The PDK used here is IHP SG13G2 with a modified .lib file: the timing, capacitance and power values were changed, while the .lef, .gds and wire RC files are unchanged. All results below are for the modified .lib, and differ from what the original PDK gives.

<file path="config.mk">
export PLATFORM = ihp-sg13g2
export DESIGN_NAME = mem_req_bridge
export DESIGN_NICKNAME = d
export VERILOG_FILES = /design/src/rtl/mem_bridge_pkg.sv /design/src/rtl/mem_req_fifo.sv /design/src/rtl/mem_req_bridge.sv
export SDC_FILE = /design/constraint.sdc
export NUM_CORES = 1
export LEC_CHECK = 0
export BUFFER_PORTS_ARGS = -buffer_cell sg13g2_buf_2
export CORE_MARGIN = 20
export CORE_UTILIZATION = 55
export CTS_CLUSTER_SIZE = 6
export DETAILED_ROUTE_END_ITERATION = 12
export LIB_FILES = /design/modified/sg13g2_stdcell_typ_1p20V_25C.lib
export PLACE_DENSITY = 0.86
export REMOVE_ABC_BUFFERS = 1
export SYNTH_ARGS = -nofsm -noshare
export SYNTH_HDL_FRONTEND = slang
export SYNTH_SLANG_ARGS = --single-unit
</file>
<file path="constraint.sdc">
create_clock -name clk -period 4.29 [get_ports clk]
set_clock_uncertainty 0.1 [all_clocks]
set_input_delay 1.287 -clock clk [delete_from_list [all_inputs] [get_ports clk]]
set_output_delay 1.287 -clock clk [all_outputs]
set_load 0.05 [all_outputs]
</file>
<file path="src/rtl/mem_bridge_pkg.sv">
// Shared types and default geometry for the memory request bridge.
package mem_bridge_pkg;

  localparam int DEF_ADDR_WIDTH = 16;
  localparam int DEF_DATA_WIDTH = 32;
  localparam logic [DEF_ADDR_WIDTH-1:0] DEF_PARK_ADDR = 16'h00FF;

  typedef enum logic [2:0] {
    ST_IDLE,
    ST_WR,
    ST_WACK,
    ST_RD,
    ST_RCAP
  } state_t;

  // Request layout at the default widths; the bridge mirrors it at its own widths.
  typedef struct packed {
    logic                      wr;
    logic [DEF_ADDR_WIDTH-1:0] addr;
    logic [DEF_DATA_WIDTH-1:0] wdata;
  } req_t;

endpackage

</file>
<file path="src/rtl/mem_req_fifo.sv">
// Synchronous registered FIFO, head visible on pop_data; push ignored when full, pop when empty.
// Simultaneous push and pop keep level unchanged; reset empties it asynchronously.
module mem_req_fifo #(
  parameter int WIDTH = 49,
  parameter int DEPTH = 4,
  localparam int LW = $clog2(DEPTH) + 1,
  localparam int PW = (DEPTH > 1) ? $clog2(DEPTH) : 1
) (
  input  logic             clk,
  input  logic             reset,
  input  logic             push,
  input  logic [WIDTH-1:0] push_data,
  input  logic             pop,
  output logic [WIDTH-1:0] pop_data,
  output logic             full,
  output logic             empty,
  output logic [LW-1:0]    level
);

  logic [WIDTH-1:0] store [DEPTH];
  logic [PW-1:0]    wr_ptr;
  logic [PW-1:0]    rd_ptr;
  logic             do_push;
  logic             do_pop;

  function automatic logic [PW-1:0] ptr_inc(input logic [PW-1:0] p);
    return (p == PW'(DEPTH - 1)) ? '0 : p + PW'(1);
  endfunction

  assign full     = (level == LW'(DEPTH));
  assign empty    = (level == '0);
  assign do_push  = push && !full;
  assign do_pop   = pop && !empty;
  assign pop_data = store[rd_ptr];

  always_ff @(posedge clk or posedge reset) begin
    if (reset) begin
      wr_ptr <= '0;
      rd_ptr <= '0;
      level  <= '0;
    end else begin
      if (do_push) wr_ptr <= ptr_inc(wr_ptr);
      if (do_pop)  rd_ptr <= ptr_inc(rd_ptr);
      case ({do_push, do_pop})
        2'b10:   level <= level + LW'(1);
        2'b01:   level <= level - LW'(1);
        default: level <= level;
      endcase
    end
  end

  always_ff @(posedge clk) begin
    if (do_push) store[wr_ptr] <= push_data;
  end

endmodule

</file>
<file path="src/rtl/mem_req_bridge.sv">
// Queues requests and plays each to memory as one strobe/address cycle plus one capture cycle.
// Accept-to-rsp_valid is 3 cycles when idle; req_ready = FIFO not full, one completion held until rsp_ready.
module mem_req_bridge
  import mem_bridge_pkg::*;
#(
  parameter int ADDR_WIDTH = DEF_ADDR_WIDTH,
  parameter int DATA_WIDTH = DEF_DATA_WIDTH,
  parameter int FIFO_DEPTH = 4,
  parameter logic [ADDR_WIDTH-1:0] PARK_ADDR = DEF_PARK_ADDR
) (
  input  logic                        clk,
  input  logic                        reset,
  input  logic                        req_valid,
  output logic                        req_ready,
  input  logic                        req_wr,
  input  logic [ADDR_WIDTH-1:0]       req_addr,
  input  logic [DATA_WIDTH-1:0]       req_wdata,
  output logic                        rsp_valid,
  input  logic                        rsp_ready,
  output logic                        rsp_wr,
  output logic [DATA_WIDTH-1:0]       rsp_rdata,
  output logic                        rsp_ack,
  output logic                        mem_wr,
  output logic [ADDR_WIDTH-1:0]       mem_addr,
  output logic [DATA_WIDTH-1:0]       mem_wdata,
  input  logic [DATA_WIDTH-1:0]       mem_rdata,
  input  logic                        mem_response,
  output logic [$clog2(FIFO_DEPTH):0] fifo_level
);

  typedef struct packed {
    logic                  wr;
    logic [ADDR_WIDTH-1:0] addr;
    logic [DATA_WIDTH-1:0] wdata;
  } breq_t;

  breq_t                 push_req;
  breq_t                 head;
  logic                  fifo_full;
  logic                  fifo_empty;
  logic                  pop;
  state_t                state;
  state_t                state_nxt;
  logic                  mem_wr_nxt;
  logic [ADDR_WIDTH-1:0] mem_addr_nxt;
  logic [DATA_WIDTH-1:0] mem_wdata_nxt;

  assign push_req  = '{wr: req_wr, addr: req_addr, wdata: req_wdata};
  assign req_ready = !fifo_full;
  // Holding off while a completion is pending keeps at most one response outstanding.
  assign pop       = (state == ST_IDLE) && !fifo_empty && !rsp_valid;

  mem_req_fifo #(
    .WIDTH ($bits(breq_t)),
    .DEPTH (FIFO_DEPTH)
  ) u_fifo (
    .clk       (clk),
    .reset     (reset),
    .push      (req_valid),
    .push_data (push_req),
    .pop       (pop),
    .pop_data  (head),
    .full      (fifo_full),
    .empty     (fifo_empty),
    .level     (fifo_level)
  );

  always_ff @(posedge clk or posedge reset) begin
    if (reset) state <= ST_IDLE;
    else       state <= state_nxt;
  end

  always_comb begin
    state_nxt = state;
    case (state)
      ST_IDLE: if (pop) state_nxt = head.wr ? ST_WR : ST_RD;
      ST_WR:   state_nxt = ST_WACK;
      ST_WACK: state_nxt = ST_IDLE;
      ST_RD:   state_nxt = ST_RCAP;
      ST_RCAP: state_nxt = ST_IDLE;
      default: state_nxt = ST_IDLE;
    endcase
  end

  // Memory pins are registered from the upcoming state, so they line up with it.
  always_comb begin
    mem_wr_nxt    = 1'b0;
    mem_addr_nxt  = PARK_ADDR;
    mem_wdata_nxt = mem_wdata;
    case (state_nxt)
      ST_WR: begin
        mem_wr_nxt    = 1'b1;
        mem_addr_nxt  = head.addr;
        mem_wdata_nxt = head.wdata;
      end
      ST_RD:   mem_addr_nxt = head.addr;
      default: ;
    endcase
  end

  always_ff @(posedge clk or posedge reset) begin
    if (reset) begin
      mem_wr    <= 1'b0;
      mem_addr  <= PARK_ADDR;
      mem_wdata <= '0;
    end else begin
      mem_wr    <= mem_wr_nxt;
      mem_addr  <= mem_addr_nxt;
      mem_wdata <= mem_wdata_nxt;
    end
  end

  always_ff @(posedge clk or posedge reset) begin
    if (reset) begin
      rsp_valid <= 1'b0;
      rsp_wr    <= 1'b0;
      rsp_ack   <= 1'b0;
      rsp_rdata <= '0;
    end else begin
      case (state)
        ST_WACK: begin
          rsp_valid <= 1'b1;
          rsp_wr    <= 1'b1;
          rsp_ack   <= mem_response;
          rsp_rdata <= '0;
        end
        ST_RCAP: begin
          rsp_valid <= 1'b1;
          rsp_wr    <= 1'b0;
          rsp_ack   <= 1'b1;
          rsp_rdata <= mem_rdata;
        end
        default: if (rsp_valid && rsp_ready) rsp_valid <= 1'b0;
      endcase
    end
  end

endmodule
</file>
<file path="ihp-sg13g2_excerpts/config.mk">
# From ihp-sg13g2/config.mk (excerpt)
# The design's config.mk overrides what is set with ?=.
export DONT_USE_CELLS += \
sg13g2_lgcp_1 \
sg13g2_sighold \
sg13g2_slgcp_1 \
sg13g2_dfrbp_2
export MIN_ROUTING_LAYER    ?= Metal2
export MAX_ROUTING_LAYER    ?= Metal5
</file>
<file path="ihp-sg13g2_excerpts/tech.lef">
# From ihp-sg13g2/lef/sg13g2_tech.lef (excerpt)
LAYER Metal1
  TYPE ROUTING ;
  DIRECTION HORIZONTAL ;
  PITCH 0.42 ;
  WIDTH 0.16 ;
END Metal1
LAYER Metal2
  TYPE ROUTING ;
  DIRECTION VERTICAL ;
  PITCH 0.48 ;
  WIDTH 0.20 ;
END Metal2
LAYER Metal3
  TYPE ROUTING ;
  DIRECTION HORIZONTAL ;
  PITCH 0.42 ;
  WIDTH 0.20 ;
END Metal3
LAYER Metal4
  TYPE ROUTING ;
  DIRECTION VERTICAL ;
  PITCH 0.48 ;
  WIDTH 0.20 ;
END Metal4
LAYER Metal5
  TYPE ROUTING ;
  DIRECTION HORIZONTAL ;
  PITCH 0.42 ;
  WIDTH 0.20 ;
END Metal5
# From ihp-sg13g2/lef/sg13g2_stdcell.lef (excerpt)
SITE CoreSite
  CLASS CORE ;
  SIZE 0.48 BY 3.78 ;
END CoreSite
</file>
<file path="ihp-sg13g2_excerpts/setRC.tcl">
# From ihp-sg13g2/setRC.tcl (excerpt)
# Resistance in kohm and capacitance in pF, per um of wire. Final timing uses extracted values instead.
set_layer_rc -layer Metal2 -resistance 2.53519E-03 -capacitance 1.69121E-04
set_layer_rc -layer Metal3 -resistance 1.54329E-03 -capacitance 1.82832E-04
set_layer_rc -layer Metal4 -resistance 6.31424E-04 -capacitance 1.66454E-04
set_layer_rc -layer Metal5 -resistance 6.84051E-04 -capacitance 8.57431E-05
set_wire_rc -signal -resistance 2.07259E-03 -capacitance 1.73072E-04
set_wire_rc -clock -resistance 2.48603E-03 -capacitance 1.44812E-04
</file>
<file path="ihp-sg13g2_excerpts/modified/cells.lib">
/* modified .lib: these are not the original PDK's values */
/* An excerpt, not the whole library; the values are the modified ones that the flow read. Cells:
   for some kinds of gate, the type with the most instances after synthesis of run 1. It also covers
   part of the worst setup path after synthesis of run 1. Delay tables are given for some arcs of
   that path, cut to the rows and columns near its slews and loads. Where several tables fit an
   arc's edges, the slowest sets its delay; tables that set no delay on this path are left out. The
   other tables are samples, cut to their first index points. Everything else is left out. */
/* /design/modified/sg13g2_stdcell_typ_1p20V_25C.lib (modified) */
library (sg13g2_stdcell_typ_1p20V_25C) {
  delay_model : table_lookup;
  capacitive_load_unit (1,pf);
  leakage_power_unit : "1pW";
  time_unit : "1ns";
  voltage_unit : "1V";
  nom_voltage : 1.2;
  power_lut_template (POWER_7x7ds1) {
    variable_1 : input_transition_time;
    variable_2 : total_output_net_capacitance;
  }
  lu_table_template (TIMING_DELAY_7x7ds1) {
    variable_1 : input_net_transition;
    variable_2 : total_output_net_capacitance;
  }
  power_lut_template (passive_POWER_7x1ds1) {
    variable_1 : input_transition_time;
  }
  cell (sg13g2_a22oi_1) {
    area : 10.8486;
    cell_leakage_power : 86.0963;
    pin (Y) {
      direction : "output";
      function : "!((A1*A2)+(B1*B2))";
      timing () {
        related_pin : "A1";
        timing_sense : negative_unate;
        timing_type : combinational;
        cell_rise (TIMING_DELAY_7x7ds1) {
          index_1 ("0.0186, 0.0966, 0.174");
          index_2 ("0.001, 0.0234");
          values ( \
            "0.0930095, 0.319146", \
            "0.141088, 0.376432", \
            "0.169679, 0.424116" \
          );
        }
      }
      internal_power () {
        related_pin : "B2";
        rise_power (POWER_7x7ds1) {
          index_1 ("0.0186, 0.0966");
          index_2 ("0.001, 0.0234");
          values ( \
            "0.00264795, 0.00289799", \
            "0.00237698, 0.00266661" \
          );
        }
      }
    }
    pin (A1) {
      direction : "input";
      capacitance : 0.0036933;
    }
    pin (A2) {
      direction : "input";
      capacitance : 0.00368387;
    }
    pin (B1) {
      direction : "input";
      capacitance : 0.00361507;
    }
    pin (B2) {
      direction : "input";
      capacitance : 0.00358831;
    }
  }
  cell (sg13g2_and2_1) {
    area : 9.072;
    cell_leakage_power : 90.8226;
    pin (X) {
      direction : "output";
      function : "(A*B)";
      timing () {
        related_pin : "A";
        timing_sense : positive_unate;
        timing_type : combinational;
        cell_rise (TIMING_DELAY_7x7ds1) {
          index_1 ("0.0186, 0.0966");
          index_2 ("0.001, 0.0234, 0.039");
          values ( \
            "0.079557, 0.162098, 0.214542", \
            "0.118185, 0.201894, 0.254246" \
          );
        }
      }
    }
    pin (A) {
      direction : "input";
      capacitance : 0.00282224;
    }
    pin (B) {
      direction : "input";
      capacitance : 0.00281509;
    }
  }
  cell (sg13g2_buf_1) {
    area : 7.2576;
    cell_leakage_power : 70.6029;
    pin (X) {
      direction : "output";
      function : "A";
    }
    pin (A) {
      direction : "input";
      capacitance : 0.00269343;
    }
  }
  cell (sg13g2_buf_4) {
    area : 14.5152;
    pin (X) {
      direction : "output";
      function : "A";
      timing () {
        related_pin : "A";
        timing_sense : positive_unate;
        timing_type : combinational;
        cell_rise (TIMING_DELAY_7x7ds1) {
          index_1 ("0.0186, 0.0966");
          index_2 ("0.001, 0.0936, 0.156");
          values ( \
            "0.0928301, 0.191878, 0.249547", \
            "0.147456, 0.248054, 0.305423" \
          );
        }
      }
    }
    pin (A) {
      direction : "input";
      capacitance : 0.00440556;
    }
  }
  cell (sg13g2_dfrbpq_1) {
    area : 48.9888;
    cell_leakage_power : 331.835;
    pin (Q) {
      direction : "output";
      function : "IQ";
      timing () {
        related_pin : "CLK";
        timing_sense : non_unate;
        timing_type : rising_edge;
        cell_rise (TIMING_DELAY_7x7ds1) {
          index_1 ("0.0186, 0.0966, 0.174");
          index_2 ("0.001, 0.0234, 0.039");
          values ( \
            "0.206332, 0.292454, 0.349631", \
            "0.255926, 0.342807, 0.400137", \
            "0.289809, 0.37653, 0.433846" \
          );
        }
      }
    }
    pin (CLK) {
      direction : "input";
      capacitance : 0.00293586;
      internal_power () {
        rise_power (passive_POWER_7x1ds1) {
          index_1 ("0.0186, 0.0966, 0.174");
          values ( \
            "0.0113782, 0.0109803, 0.0110075" \
          );
        }
      }
    }
    pin (D) {
      direction : "input";
      capacitance : 0.0015048;
    }
    pin (RESET_B) {
      direction : "input";
      capacitance : 0.00539186;
    }
    ff (IQ,IQN) {
      clear : "RESET_B'";
      clocked_on : "CLK";
      next_state : "D";
    }
  }
  cell (sg13g2_inv_1) {
    area : 5.4432;
    cell_leakage_power : 71.1936;
    pin (Y) {
      direction : "output";
      function : "!(A)";
      timing () {
        related_pin : "A";
        timing_sense : negative_unate;
        timing_type : combinational;
        cell_rise (TIMING_DELAY_7x7ds1) {
          index_1 ("0.0186, 0.0966");
          index_2 ("0.001, 0.0234");
          values ( \
            "0.0261172, 0.107819", \
            "0.0505884, 0.161771" \
          );
        }
      }
    }
    pin (A) {
      direction : "input";
      capacitance : 0.0026954;
    }
  }
  cell (sg13g2_mux2_1) {
    area : 18.144;
    cell_leakage_power : 224.168;
    pin (X) {
      direction : "output";
      function : "(!S*A0)+(S*A1)";
      timing () {
        related_pin : "S";
        timing_sense : negative_unate;
        timing_type : combinational;
        when : "(A0 * !A1)";
        cell_fall (TIMING_DELAY_7x7ds1) {
          index_1 ("0.0186, 0.0966, 0.174");
          index_2 ("0.001, 0.0234");
          values ( \
            "0.156626, 0.231293", \
            "0.194351, 0.268937", \
            "0.218391, 0.292843" \
          );
        }
      }
      internal_power () {
        related_pin : "S";
        rise_power (POWER_7x7ds1) {
          index_1 ("0.0186, 0.0966");
          index_2 ("0.001, 0.0234, 0.039");
          values ( \
            "0.016429, 0.0171178, 0.0171676", \
            "0.0162636, 0.0169176, 0.0170233" \
          );
        }
      }
    }
    pin (A0) {
      direction : "input";
      capacitance : 0.00294738;
    }
    pin (A1) {
      direction : "input";
      capacitance : 0.00305769;
    }
    pin (S) {
      direction : "input";
      capacitance : 0.00535333;
    }
  }
  cell (sg13g2_nand2_1) {
    area : 7.2576;
    cell_leakage_power : 72.3086;
    pin (Y) {
      direction : "output";
      function : "!(A*B)";
      timing () {
        related_pin : "A";
        timing_sense : negative_unate;
        timing_type : combinational;
        cell_rise (TIMING_DELAY_7x7ds1) {
          index_1 ("0.0186, 0.0966, 0.174");
          index_2 ("0.001, 0.0234");
          values ( \
            "0.0265801, 0.101627", \
            "0.0511356, 0.15153", \
            "0.0633898, 0.19107" \
          );
        }
      }
    }
    pin (A) {
      direction : "input";
      capacitance : 0.00346312;
    }
    pin (B) {
      direction : "input";
      capacitance : 0.00357374;
    }
  }
  cell (sg13g2_nor2_1) {
    area : 7.2576;
    cell_leakage_power : 70.485;
    pin (Y) {
      direction : "output";
      function : "!(A+B)";
    }
    pin (A) {
      direction : "input";
      capacitance : 0.00319271;
    }
    pin (B) {
      direction : "input";
      capacitance : 0.00306501;
    }
  }
  cell (sg13g2_nor3_2) {
    area : 16.3296;
    pin (Y) {
      direction : "output";
      function : "!(A+B+C)";
      timing () {
        related_pin : "C";
        timing_sense : negative_unate;
        timing_type : combinational;
        cell_rise (TIMING_DELAY_7x7ds1) {
          index_1 ("0.0966, 0.174, 0.3294");
          index_2 ("0.001, 0.0468, 0.078");
          values ( \
            "0.0896903, 0.364862, 0.542818", \
            "0.108091, 0.404348, 0.58223", \
            "0.133371, 0.480922, 0.664202" \
          );
        }
      }
    }
    pin (A) {
      direction : "input";
      capacitance : 0.00604767;
    }
    pin (B) {
      direction : "input";
      capacitance : 0.00603939;
    }
    pin (C) {
      direction : "input";
      capacitance : 0.00585044;
    }
  }
  cell (sg13g2_o21ai_1) {
    area : 9.072;
    cell_leakage_power : 65.8528;
    pin (Y) {
      direction : "output";
      function : "!((A1+A2)*B1)";
      timing () {
        related_pin : "B1";
        timing_sense : negative_unate;
        timing_type : combinational;
        when : "(!A1 * A2)";
        cell_fall (TIMING_DELAY_7x7ds1) {
          index_1 ("0.0186, 0.0966");
          index_2 ("0.001, 0.0234");
          values ( \
            "0.0448828, 0.184369", \
            "0.0754385, 0.24241" \
          );
        }
      }
    }
    pin (A1) {
      direction : "input";
      capacitance : 0.00421444;
    }
    pin (A2) {
      direction : "input";
      capacitance : 0.00417575;
    }
    pin (B1) {
      direction : "input";
      capacitance : 0.00401204;
    }
  }
  cell (sg13g2_or4_1) {
    area : 14.5152;
    cell_leakage_power : 103.01;
    pin (X) {
      direction : "output";
      function : "(A+B+C+D)";
      timing () {
        related_pin : "A";
        timing_sense : positive_unate;
        timing_type : combinational;
        cell_rise (TIMING_DELAY_7x7ds1) {
          index_1 ("0.0186, 0.0966");
          index_2 ("0.001, 0.0234");
          values ( \
            "0.098623, 0.200299", \
            "0.16152, 0.262972" \
          );
        }
      }
    }
    pin (A) {
      direction : "input";
      capacitance : 0.00222555;
    }
    pin (B) {
      direction : "input";
      capacitance : 0.00214755;
    }
    pin (C) {
      direction : "input";
      capacitance : 0.00211938;
    }
    pin (D) {
      direction : "input";
      capacitance : 0.00204877;
    }
  }
  cell (sg13g2_tiehi) {
    area : 7.2576;
    cell_leakage_power : 54.0015;
    pin (L_HI) {
      direction : "output";
      function : "1";
    }
  }
  cell (sg13g2_xnor2_1) {
    area : 14.5152;
    cell_leakage_power : 124.651;
    pin (Y) {
      direction : "output";
      function : "!(A^B)";
      timing () {
        related_pin : "A";
        timing_sense : non_unate;
        timing_type : combinational;
        cell_rise (TIMING_DELAY_7x7ds1) {
          index_1 ("0.0186, 0.0966, 0.174");
          index_2 ("0.001, 0.0234");
          values ( \
            "0.101721, 0.348596", \
            "0.153224, 0.40875", \
            "0.185218, 0.460706" \
          );
        }
      }
    }
    pin (A) {
      direction : "input";
      capacitance : 0.00657749;
    }
    pin (B) {
      direction : "input";
      capacitance : 0.00595332;
    }
  }
}
</file>
Results with the modified .lib:
* Yosys cells after proc, flatten, opt, wreduce, memory -nomap -nowiden
Memory sizes are Yosys's and may differ from the RTL's. Index checks and enable logic that the tools add are counted.
Storage, ports and cells: register bits 94, bits in writable memories 196, input bits 86, output and inout bits 88, logic and storage cells 57, memories 1
Memories:
- u_fifo.store | depth 4, width 49, rd ports 1, clocked after memory_dff 0, write ports 1, line mem_req_fifo.sv:20 | logic [WIDTH-1:0] store [DEPTH];
Cells by class: $add $sub $neg 4, eq/ne operators 11, multiplexer cells 15, reductions and logical operators 15
Operator list (count):
- $pmux 32 s2 | 1
- $mux 16 | 1
- $eq 3x2->1 const B | 3
- $pmux 3 s3 | 1
- $eq 2x2->1 const B | 3
- $eq 3x1->1 const B | 2
- $eq 3x3->1 const B | 2
- $logic_not 3->1 | 2
- $mux 2 | 3
- $pmux 3 s2 | 1
- $reduce_bool 2->1 | 3
- $logic_and 1x1->1 | 5
- $mux 1 | 5
- $add 2x1->2 const B | 2
- $pmux 1 s2 | 2
- $reduce_or 2->1 | 2
- $add 3x1->3 const B | 1
- $logic_not 1->1 | 3
- $mux 3 | 1
- $sub 3x1->3 const B | 1
- $eq 2x1->1 const B | 1

* Longest topological paths before layout
Gate-level depths: netlist of run 1.
word-level depth 9, gate-level depth with buffers 8, mapped depth without buffers 5

* By module
Synthesis of run 1 repeated with hierarchy kept, for this count alone.
Unflattened totals: cell total of the unflattened synthesis 806, area, all modules 22765.2 sq um
By module, submodules not included:
- mem_req_fifo | instances 1, cells each 524, area each 16409.4 sq um, seq. area each 9944.7 sq um
- mem_req_bridge | instances 1, cells each 282, area each 6355.8 sq um, seq. area each 4262.0 sq um

* Worst setup path after synthesis of run 1
No wires, ideal clock.
kind input-to-reg, from in req_valid, to mem u_fifo.store[0][38], library setup time 0.163 ns, arrival 2.421 ns, data required time 4.027 ns, slack 1.606 ns, stages 6, buffers on the path 3, path through buf_4 o21ai_1 nor3_2 buf_8 buf_16 mux2_1
On the way: longest elaborated chain between the ends 3
Ends and longest elaborated chain:
- start, declared | line mem_req_bridge.sv:13 | input logic req_valid,
- $logic_and 1x1->1 | line mem_req_fifo.sv:32 | assign do_push = push && !full;
- $mux 1 | line mem_req_fifo.sv:53 | if (do_push) store[wr_ptr] <= push_data;
- $mux 1 (not written as such) | line mem_req_fifo.sv:53
- end, declared | line mem_req_fifo.sv:20
Every way passes these cells.

* Final worst setup path of run 1
from reg u_fifo.level[1], to out req_ready
On the way: longest elaborated chain between the ends 2
Ends and longest elaborated chain:
- start, declared | line mem_req_fifo.sv:17 | output logic [LW-1:0] level
- start signal, assigned | line mem_req_fifo.sv:45 | 2'b10: level <= level + LW'(1);
- start signal, assigned | line mem_req_fifo.sv:46 | 2'b01: level <= level - LW'(1);
- start signal, assigned | line mem_req_fifo.sv:47 | default: level <= level;
- $eq 3x3->1 | line mem_req_fifo.sv:30 | assign full = (level == LW'(DEPTH));
- $logic_not 1->1 | line mem_req_bridge.sv:49 | assign req_ready = !fifo_full;
- end, declared | line mem_req_bridge.sv:14 | output logic req_ready,
Every way passes these cells.

* The excerpt's cells in the synthesized netlist of run 1
Instances and area:
- dfrbpq_1 | count 290, area 14206.8 sq um
- mux2_1 | count 231, area 4191.3 sq um
- inv_1 | count 46, area 250.4 sq um
- a22oi_1 | count 32, area 347.2 sq um
- buf_1 | count 20, area 145.2 sq um
- nor2_1 | count 19, area 137.9 sq um
- and2_1 | count 10, area 90.7 sq um
- o21ai_1 | count 9, area 81.6 sq um
- buf_4 | count 8, area 116.1 sq um
- nand2_1 | count 5, area 36.3 sq um
- xnor2_1 | count 3, area 43.5 sq um
- nor3_2 | count 1, area 16.3 sq um
- or4_1 | count 1, area 14.5 sq um
- tiehi | count 1, area 7.3 sq um
- types not in the excerpt (18) | count 99, area 2594.6 sq um
- all cells | count 775, area 22279.6 sq um

* Cell delays on the worst setup path before layout of run 1
No wires, ideal clock.
Start of the path: kind input-to-reg, arrival at the input port 1.2870 ns
Arc by arc:
- buf_4 | pins A->X, transitions rise->rise, input transition 0.0000 ns, fanout 8, load 0.0274 pF, arc delay 0.1080 ns
- o21ai_1 | pins B1->Y, transitions rise->fall, input transition 0.0571 ns, fanout 2, load 0.0116 pF, arc delay 0.1324 ns
- nor3_2 | pins C->Y, transitions fall->rise, input transition 0.1302 ns, fanout 4, load 0.0414 pF, arc delay 0.3488 ns
- buf_8 | pins A->X, transitions rise->rise, input transition 0.3788 ns, fanout 10, load 0.0692 pF, arc delay 0.2511 ns
- buf_16 | pins A->X, transitions rise->rise, input transition 0.0792 ns, fanout 10, load 0.0540 pF, arc delay 0.1256 ns
- mux2_1 | pins S->X, transitions rise->fall, input transition 0.0392 ns, fanout 1, load 0.0015 pF, arc delay 0.1683 ns
End of the path: arrival 2.4211 ns, data required time 4.0273 ns, slack 1.6062 ns

Results with the modified .lib:
==> run_results.csv, run 1 <==
group,metric,value,unit
global_route,antenna_found_initial,0,
worst_hold_path,hold-path-cell-count,1,
clock_tree,clock_path_buffers,3,
synth,synth_warnings,1,
timing,slew_headroom,72.1,%
critical_path,cp.required,2.90,ns
clock_tree,cts_root_buf,"buf_8",
critical_path,worst-setup-path-type,"reg -> out",
power_and_ir_drop,p_comb_share,32.5,%
timing,fin_ws,1.48,ns
place,port_buffers,173,
worst_hold_path,min_from,"u_fifo.store[0][1]$_DFFE_PP_",
clock_tree,ctsHoldBuffers,0,
clock_tree,cts_setup_buffers,0,
critical_path,critical_path.startpoint_type,"register",
synth,synth_ff_type,"dfrbpq_1",
clock_tree,clk_pin_slew,0.03,ns
drt,route.vias.total,7261,
power_and_ir_drop,pwr-share-seq,45.8,%
timing,drv_fanout,0,
synth,synth.distinct_cells,32,
timing,final-hold-violation-count,0,
critical_path,reg2reg_to,"mem_wdata[30]$_DFFE_PP0P_",
drt,vias_per_cell,5.91,
timing,finalMaxSlewViolations,0,
job,max_cap_viol_count,0,
global_route,grt_pass1_vias,7927,
clock_tree,cts_htree_levels,3,
power_and_ir_drop,p_leak,827,nW
power_and_ir_drop,power_switching_share,22.9,%
die,start_util,56.5,%
clock_tree,cts_tree,"built",
synth,synthTopCellsByArea,"dfrbpq_1 64%, mux2_1 19%, mux4_1 8.4%",
critical_path,crit_chain,"nor2_2 -> nand2_1 -> buf_2",
critical_path,cp-end-kind,"output port",
drt,drc,0,
critical_path,cp_max_fo,8,
timing,rsz0062_at_grt,"no",
synth,yosysMostFrequentCell,"dfrbpq_1",
critical_path,ff2ff_path_depth,7,
drt,drtIter0Drc,255,
critical_path,critPathArrivalTime,1.42,ns
power_and_ir_drop,p_switching,3.07,mW
synth,ys_seq_elements,290,
die,die_h,241,microns
die,core,0.0394,sq mm
final_layout,num_antenna_cells,0,
worst_hold_path,min_path_type,"reg -> reg",
place,dpl_worst_slack,1.04,ns
die,die_area,0.0582,sq mm
synth,yosysTopAreaCellShare,63.8,%
final_layout,stdcell_count,1229,
timing,setup_viol,0,
die,row_count,52,
drt,ant_nets,0,
power_and_ir_drop,power.density,481,mW/mm^2
critical_path,worstReg2RegStart,"u_fifo.level[1]$_DFFE_PP0P_",
drt,totalWireLength,40500,microns
critical_path,crit_slowest_cell,"dfrbpq_1",
power_and_ir_drop,power,13.4,mW
timing,period_needed,2.81,ns
worst_hold_path,min_to,"u_fifo.store[0][1]$_DFFE_PP_",
place,routabilityCongestion,0.547,
final_layout,drive_gt1_share,21.0,%
critical_path,rrSetupSlack,1.62,ns
clock_tree,cts_sinks,290,
synth,synth_cells,775,
drt,wl_per_cell,33.0,microns
die,tapCellCount,0,
place,hpwl,29600,microns
run_status,status,"finished, final reports clean",
timing,tns,0,ns
clock_tree,cts_buffers,58,
power_and_ir_drop,ir_worst_vdd,4.87,mV
global_route,grt_start_max_net_pins,9,
final_layout,finalNetCount,1309,
final_layout,fillerInstances,1527,
synth,yosysSeqAreaShare,63.8,%
die,num_io_pins,174,
timing,period_share,65.4,%
drt,first_pass_iters,4,
power_and_ir_drop,p_int,10.3,mW
clock_tree,cts_resized,0,
synth,synth_area_per_cell,28.7,sq um
synth,netlist_area,0.0223,sq mm
global_route,track_usage,9.10,%
timing,fmax,356,MHz
global_route,grt_pass1_wl,61000,microns
place,dp.cells,1163,
critical_path,slowest_delay,0.34,ns
clock_tree,clk_latency,0.48,ns
die,die_w,241,microns
timing,tightest_slew,0.700,ns
power_and_ir_drop,clock_power_share,21.7,%
global_route,grt_overflow,0,
synth,synth_largest_area_cell,"dfrbpq_1",
final_layout,area_growth,25.1,%
synth,netlist_top_cells_count,"290 x dfrbpq_1, 231 x mux2_1, 49 x mux4_1",
critical path: cells and delay by family, from the launching register on:
family / cells / cell delay [ns]
buffers and inverters: 1 / 0.27
and+or+nand+nor: 2 / 0.33
DFF: 1 / 0.34
kinds of logic (layout without fill, tap and decap cells):
kind of cell,after synthesis,after routing,synth area share (%)
buffers and inverters,103,362,4.50
AO/OA/AOI/OAI,47,47,2.22
AND/OR/NAND/NOR,49,49,1.96
XOR/XNOR,5,5,0.326
multiplexers,280,280,27.2
flip-flops,290,290,63.8
other,1,196,0.0326
worst max path at each step:
stage / from / to / slack [ns] / depth (start not counted)
global placement: req_valid / u_fifo.store[2][38]$_DFFE_PP_ / 1.09 / 5
detailed placement: req_valid / u_fifo.store[0][35]$_DFFE_PP_ / 1.04 / 6
floorplan: req_valid / u_fifo.store[2][0]$_DFFE_PP_ / -0.24 / 2
finish: u_fifo.level[1]$_DFFE_PP0P_ / req_ready / 1.48 / 3
CTS: u_fifo.level[1]$_DFFE_PP0P_ / req_ready / 1.45 / 3
global route: req_valid / u_fifo.store[0][35]$_DFFE_PP_ / 1.39 / 6
final cells by class:
type,count,area (sq um),area share [%]
inverter,48,265,0.950
tie,196,1420,5.10
clock inverter,1,10.9,0.0391
multi-input combinational,381,7060,25.3
sequential,290,14200,51.0
timing repair buffer,248,2150,7.73
clock buffer,65,2750,9.87
stage by stage:
stage	utilization, %	area (sq um)	hold slack (ns)
2_1_floorplan	-	23000	0.283
3_3_place_gp	63.7	25100	0.295
3_5_place_dp	63.7	25100	0.297
4_1_cts	70.7	27900	0.311
5_1_grt	70.7	27900	0.320
6_report	70.7	27900	0.307
sequential cells by signal (all words and copies together) (netlist names), 2 cells and up:
name and flops:
u_fifo.level 3, u_fifo.rd_ptr 2, mem_addr 16, mem_wdata 32, u_fifo.wr_ptr 2, state 3, u_fifo.store 196, rsp_rdata 32
power by group through the flow:
stage               clock network (mW)  registers [mW]  logic (mW)
global route                      3.04            6.24        4.58
CTS                               2.93            6.15        4.38
detailed placement                   0            6.17        4.33
global placement                     0            6.13        4.27
finish                            2.91            6.14        4.36
floorplan                            0            6.64        3.68
cells in the final DEF (no fill, tap or decap), types with 2 or more instances in the layout:
| cell type | n |
|---|---|
| a21oi_1 | 4 |
| a22oi_1 | 32 |
| and2_1 | 10 |
| buf_1 | 64 |
| buf_16 | 56 |
| buf_2 | 182 |
| buf_8 | 10 |
| dfrbpq_1 | 290 |
| inv_1 | 46 |
| inv_2 | 2 |
| mux2_1 | 231 |
| mux4_1 | 49 |
| nand2_1 | 5 |
| nand2b_1 | 3 |
| nor2_1 | 19 |
| nor2b_1 | 3 |
| o21ai_1 | 9 |
| tiehi | 196 |
| xnor2_1 | 3 |
| xor2_1 | 2 |
layer usage:
| metal | vias up | track usage [%] | wire, microns |
|---|---|---|---|
| Metal1 | 3774 | - | - |
| Metal3 | 89 | 13.9 | 17100 |
| Metal4 | 2 | 0.0599 | 449 |
| Metal5 | - | 0 | 28 |
| Metal2 | 3396 | 23.5 | 23000 |
(Power assumes the default switching activity.)
==> run 2: changes to the inputs <==
--- a/config.mk
+++ b/config.mk
@@ -5,6 +5,7 @@
 export SDC_FILE = /design/constraint.sdc
 export NUM_CORES = 1
 export LEC_CHECK = 0
+export ABC_AREA = 1
 export BUFFER_PORTS_ARGS = -buffer_cell sg13g2_buf_2
 export CORE_MARGIN = 20
 export CORE_UTILIZATION = 55
==> constraint.sdc (replaced) <==
create_clock -name clk -period 2.8 [get_ports clk]
set_clock_uncertainty 0.1 [all_clocks]
set_input_delay 0.84 -clock clk [delete_from_list [all_inputs] [get_ports clk]]
set_output_delay 0.84 -clock clk [all_outputs]
set_load 0.05 [all_outputs]
Results with the modified .lib:
==> run 2 against run 1 <==
Against the previous run: cell area grew 7.1%; synthesized cell count grew 87%; flip-flop and latch count unchanged; via count increased by 55%; largest cell class unchanged; critical endpoint is now mem_wdata[24]$_DFFE_PP0P_; final cell count increased by 59%; power up 45%; sequential power rose by 51%; non-clock buffer count grew 94; clock-buffer cell count unchanged.
==> run_results.csv, run 2 <==
group,metric,value,unit
run_status,status,"finished, final reports clean",
power_and_ir_drop,pwr-share-seq,47.7,%
power_and_ir_drop,p_leak,849,nW
drt,ant_nets,0,
global_route,grt_overflow,0,
synth,synth_area_per_cell,16.5,sq um
synth,netlist_area,0.0240,sq mm
global_route,track_usage,10.6,%
clock_tree,cts_buffers,58,
final_layout,num_antenna_cells,0,
clock_tree,clock_path_buffers,3,
place,routabilityCongestion,0.580,
timing,tightest_slew,0.620,ns
final_layout,fillerInstances,1865,
timing,rsz0062_at_grt,"no",
synth,ys_seq_elements,290,
timing,drv_fanout,0,
power_and_ir_drop,p_int,13.3,mW
critical_path,worst-setup-path-type,"reg -> reg",
job,max_cap_viol_count,0,
final_layout,finalNetCount,2034,
timing,whs,0.287,ns
drt,totalWireLength,50300,microns
timing,setup_viol,0,
power_and_ir_drop,ir_worst_vdd,21.8,mV
synth,yosysMostFrequentCell,"nand2_1",
clock_tree,ctsHoldBuffers,0,
synth,yosysSeqAreaShare,59.2,%
clock_tree,cts_resized,0,
critical_path,cp-end-kind,"register",
synth,synth_cells,1453,
synth,synth_largest_area_cell,"dfrbpq_1",
final_layout,final_common_cell,"nand2_1",
drt,metal4RoutedLength,2120,microns
synth,yosysTopAreaCellShare,59.2,%
critical_path,crit_chain,"buf_1 -> buf_1 -> buf_1 -> buf_1 -> nand2_1 -> nand3_1 -> and2_1 -> nand4_1 -> nand2_1",
drt,route.vias.total,11300,
die,core,0.0425,sq mm
critical_path,critical_path.startpoint_type,"register",
global_route,grt_pass1_wl,78300,microns
final_layout,regMostFlops,"u_fifo.store",
critical_path,crit_top_cell,"buf_1",
critical_path,slowest_delay,0.34,ns
critical_path,cp_max_fo,8,
final_layout,drive_gt1_share,15.8,%
timing,slew_headroom,75.3,%
die,start_util,56.4,%
synth,synth.distinct_cells,26,
die,die_area,0.0619,sq mm
die,tapCellCount,0,
final_layout,reg.largest.list,"u_fifo.store: 196 flops, mem_wdata: 32 flops, rsp_rdata: 32 flops",
power_and_ir_drop,power_switching_share,31.5,%
drt,routed-wl-metal3,21900,microns
final_layout,largest_reg_flops,196,
global_route,antenna_found_initial,0,
timing,finalMaxSlewViolations,0,
place,port_buffers,173,
final_layout,area_growth,24.5,%
die,die_h,249,microns
drt,drc,0,
critical_path,cp.required,3.01,ns
timing,period_needed,2.41,ns
synth,synth_warnings,1,
timing,fmax,415,MHz
die,num_io_pins,174,
synth,synthTopCellsByArea,"dfrbpq_1 59%, nand2_1 13%, o21ai_1 9.6%",
die,die_w,249,microns
global_route,grt_start_max_net_pins,9,
critical_path,crit_slowest_cell,"dfrbpq_1",
power_and_ir_drop,clock_power_share,23.1,%
timing,tns,0,ns
clock_tree,cts_setup_buffers,0,
synth,netlist_top_cells_count,"418 x nand2_1, 290 x dfrbpq_1, 254 x o21ai_1",
clock_tree,clk_pin_slew,0.03,ns
clock_tree,cts_root_buf,"buf_8",
timing,final-hold-violation-count,0,
die,row_count,54,
global_route,grt_pass1_vias,11400,
place,hpwl,37400,microns
power_and_ir_drop,p_switching,6.14,mW
drt,wl_metal2,26200,microns
worst_hold_path,min_path_type,"reg -> reg",
drt,drtIter0Drc,715,
drt,vias_per_cell,5.77,
power_and_ir_drop,power.density,652,mW/mm^2
final_layout,mostFrequentLayoutCells,"418 x nand2_1, 290 x dfrbpq_1, 254 x o21ai_1",
drt,wl_per_cell,25.7,microns
clock_tree,cts_sinks,290,
clock_tree,clk_latency,0.49,ns
critical_path,worst_path_dominant_cell_family,"buffers and inverters",
clock_tree,cts_htree_levels,3,
drt,first_pass_iters,4,
synth,synth_ff_type,"dfrbpq_1",
timing,period_share,86.0,%
critical_path,path_buf_inv,4,
clock_tree,cts_tree,"built",
critical_path,critPathArrivalTime,2.62,ns
power_and_ir_drop,p_comb_share,29.2,%
[run 2: cell types whose count changed after synthesis, moves of 36 or more]
cell and delta:
inv_1 +77, mux4_1 -49, mux2_1 -231, nand3_1 +85
o21ai_1 +245, nand2_1 +413, buf_2 +36
[run 2: area by class of cell]
cell class	instances	area [sq um]	share of cell area [%]
flip-flops and latches	290	14200	47.6
multi-input cells	935	7830	26.2
repair buffers	342	2950	9.88
clock buffers	65	2750	9.22
tie cells	196	1420	4.76
inverters	125	691	2.31
clock inverters	1	10.9	0.0365
[run 2: worst reg2reg max path: stages, from the launching register on]
cell and delay (ns):
dfrbpq_1 0.34, buf_1 0.23, buf_1 0.31, buf_1 0.34
buf_1 0.25, nand2_1 0.10, nand3_1 0.09, and2_1 0.14
nand4_1 0.21, nand2_1 0.12
[run 2: power by group through the flow]
stage | combinational, mW | sequential, mW | clock, mW
floorplan | 3.19 | 10.1 | 0
global placement | 5.34 | 9.25 | 0
detailed placement | 5.54 | 9.32 | 0
CTS | 5.65 | 9.29 | 4.49
global route | 6.21 | 9.41 | 4.66
finish | 5.69 | 9.29 | 4.49
[run 2: per-layer routing]
metal / up-vias / part of all wire, % / GRT usage (%)
Metal3: 373 / 44 / 16.4
Metal5: - / 0.044 / 0
Metal4: 8 / 4.2 / 0.241
Metal1: 5709 / - / -
Metal2: 5179 / 52 / 27.1
[run 2: path summary, 6_finish.rpt]
kind | slack (ns) | to | from | cells past startpoint
min reg2reg | 0.29 | mem_wdata[1]$_DFFE_PP0P_ | mem_wdata[1]$_DFFE_PP0P_ | 2
max | 0.39 | mem_wdata[24]$_DFFE_PP0P_ | u_fifo.rd_ptr[0]$_DFFE_PP0P_ | 9
max in group asynchronous | 1.15 | rsp_rdata[29]$_DFFE_PP0P_ | reset | 5
min | 0.29 | mem_wdata[1]$_DFFE_PP0P_ | mem_wdata[1]$_DFFE_PP0P_ | 2
max reg2reg | 0.39 | mem_wdata[24]$_DFFE_PP0P_ | u_fifo.rd_ptr[0]$_DFFE_PP0P_ | 9
min in group asynchronous | 0.73 | rsp_rdata[11]$_DFFE_PP0P_ | reset | 2
[run 2: metrics by stage]
step	setup WS, ns	instances	total power [mW]	cell area [sq um]	utilization, %
finish	0.393	1954	19.5	29900	70.2
CTS	0.442	1954	19.4	29900	70.2
floorplan	-2.93	1546	13.3	24100	-
global route	0.307	1954	20.3	29900	70.2
global placement	0.220	1888	14.6	27100	63.7
detailed placement	0.130	1888	14.9	27100	63.7
[run 2: kinds of logic after synthesis]
group | share of synthesized area [%]
buffers and inverters | 8.11
flip-flops | 59.2
XOR/XNOR | 0.182
AND/OR/NAND/NOR | 22.4
other | 0.0303
AO/OA/AOI/OAI | 10.0
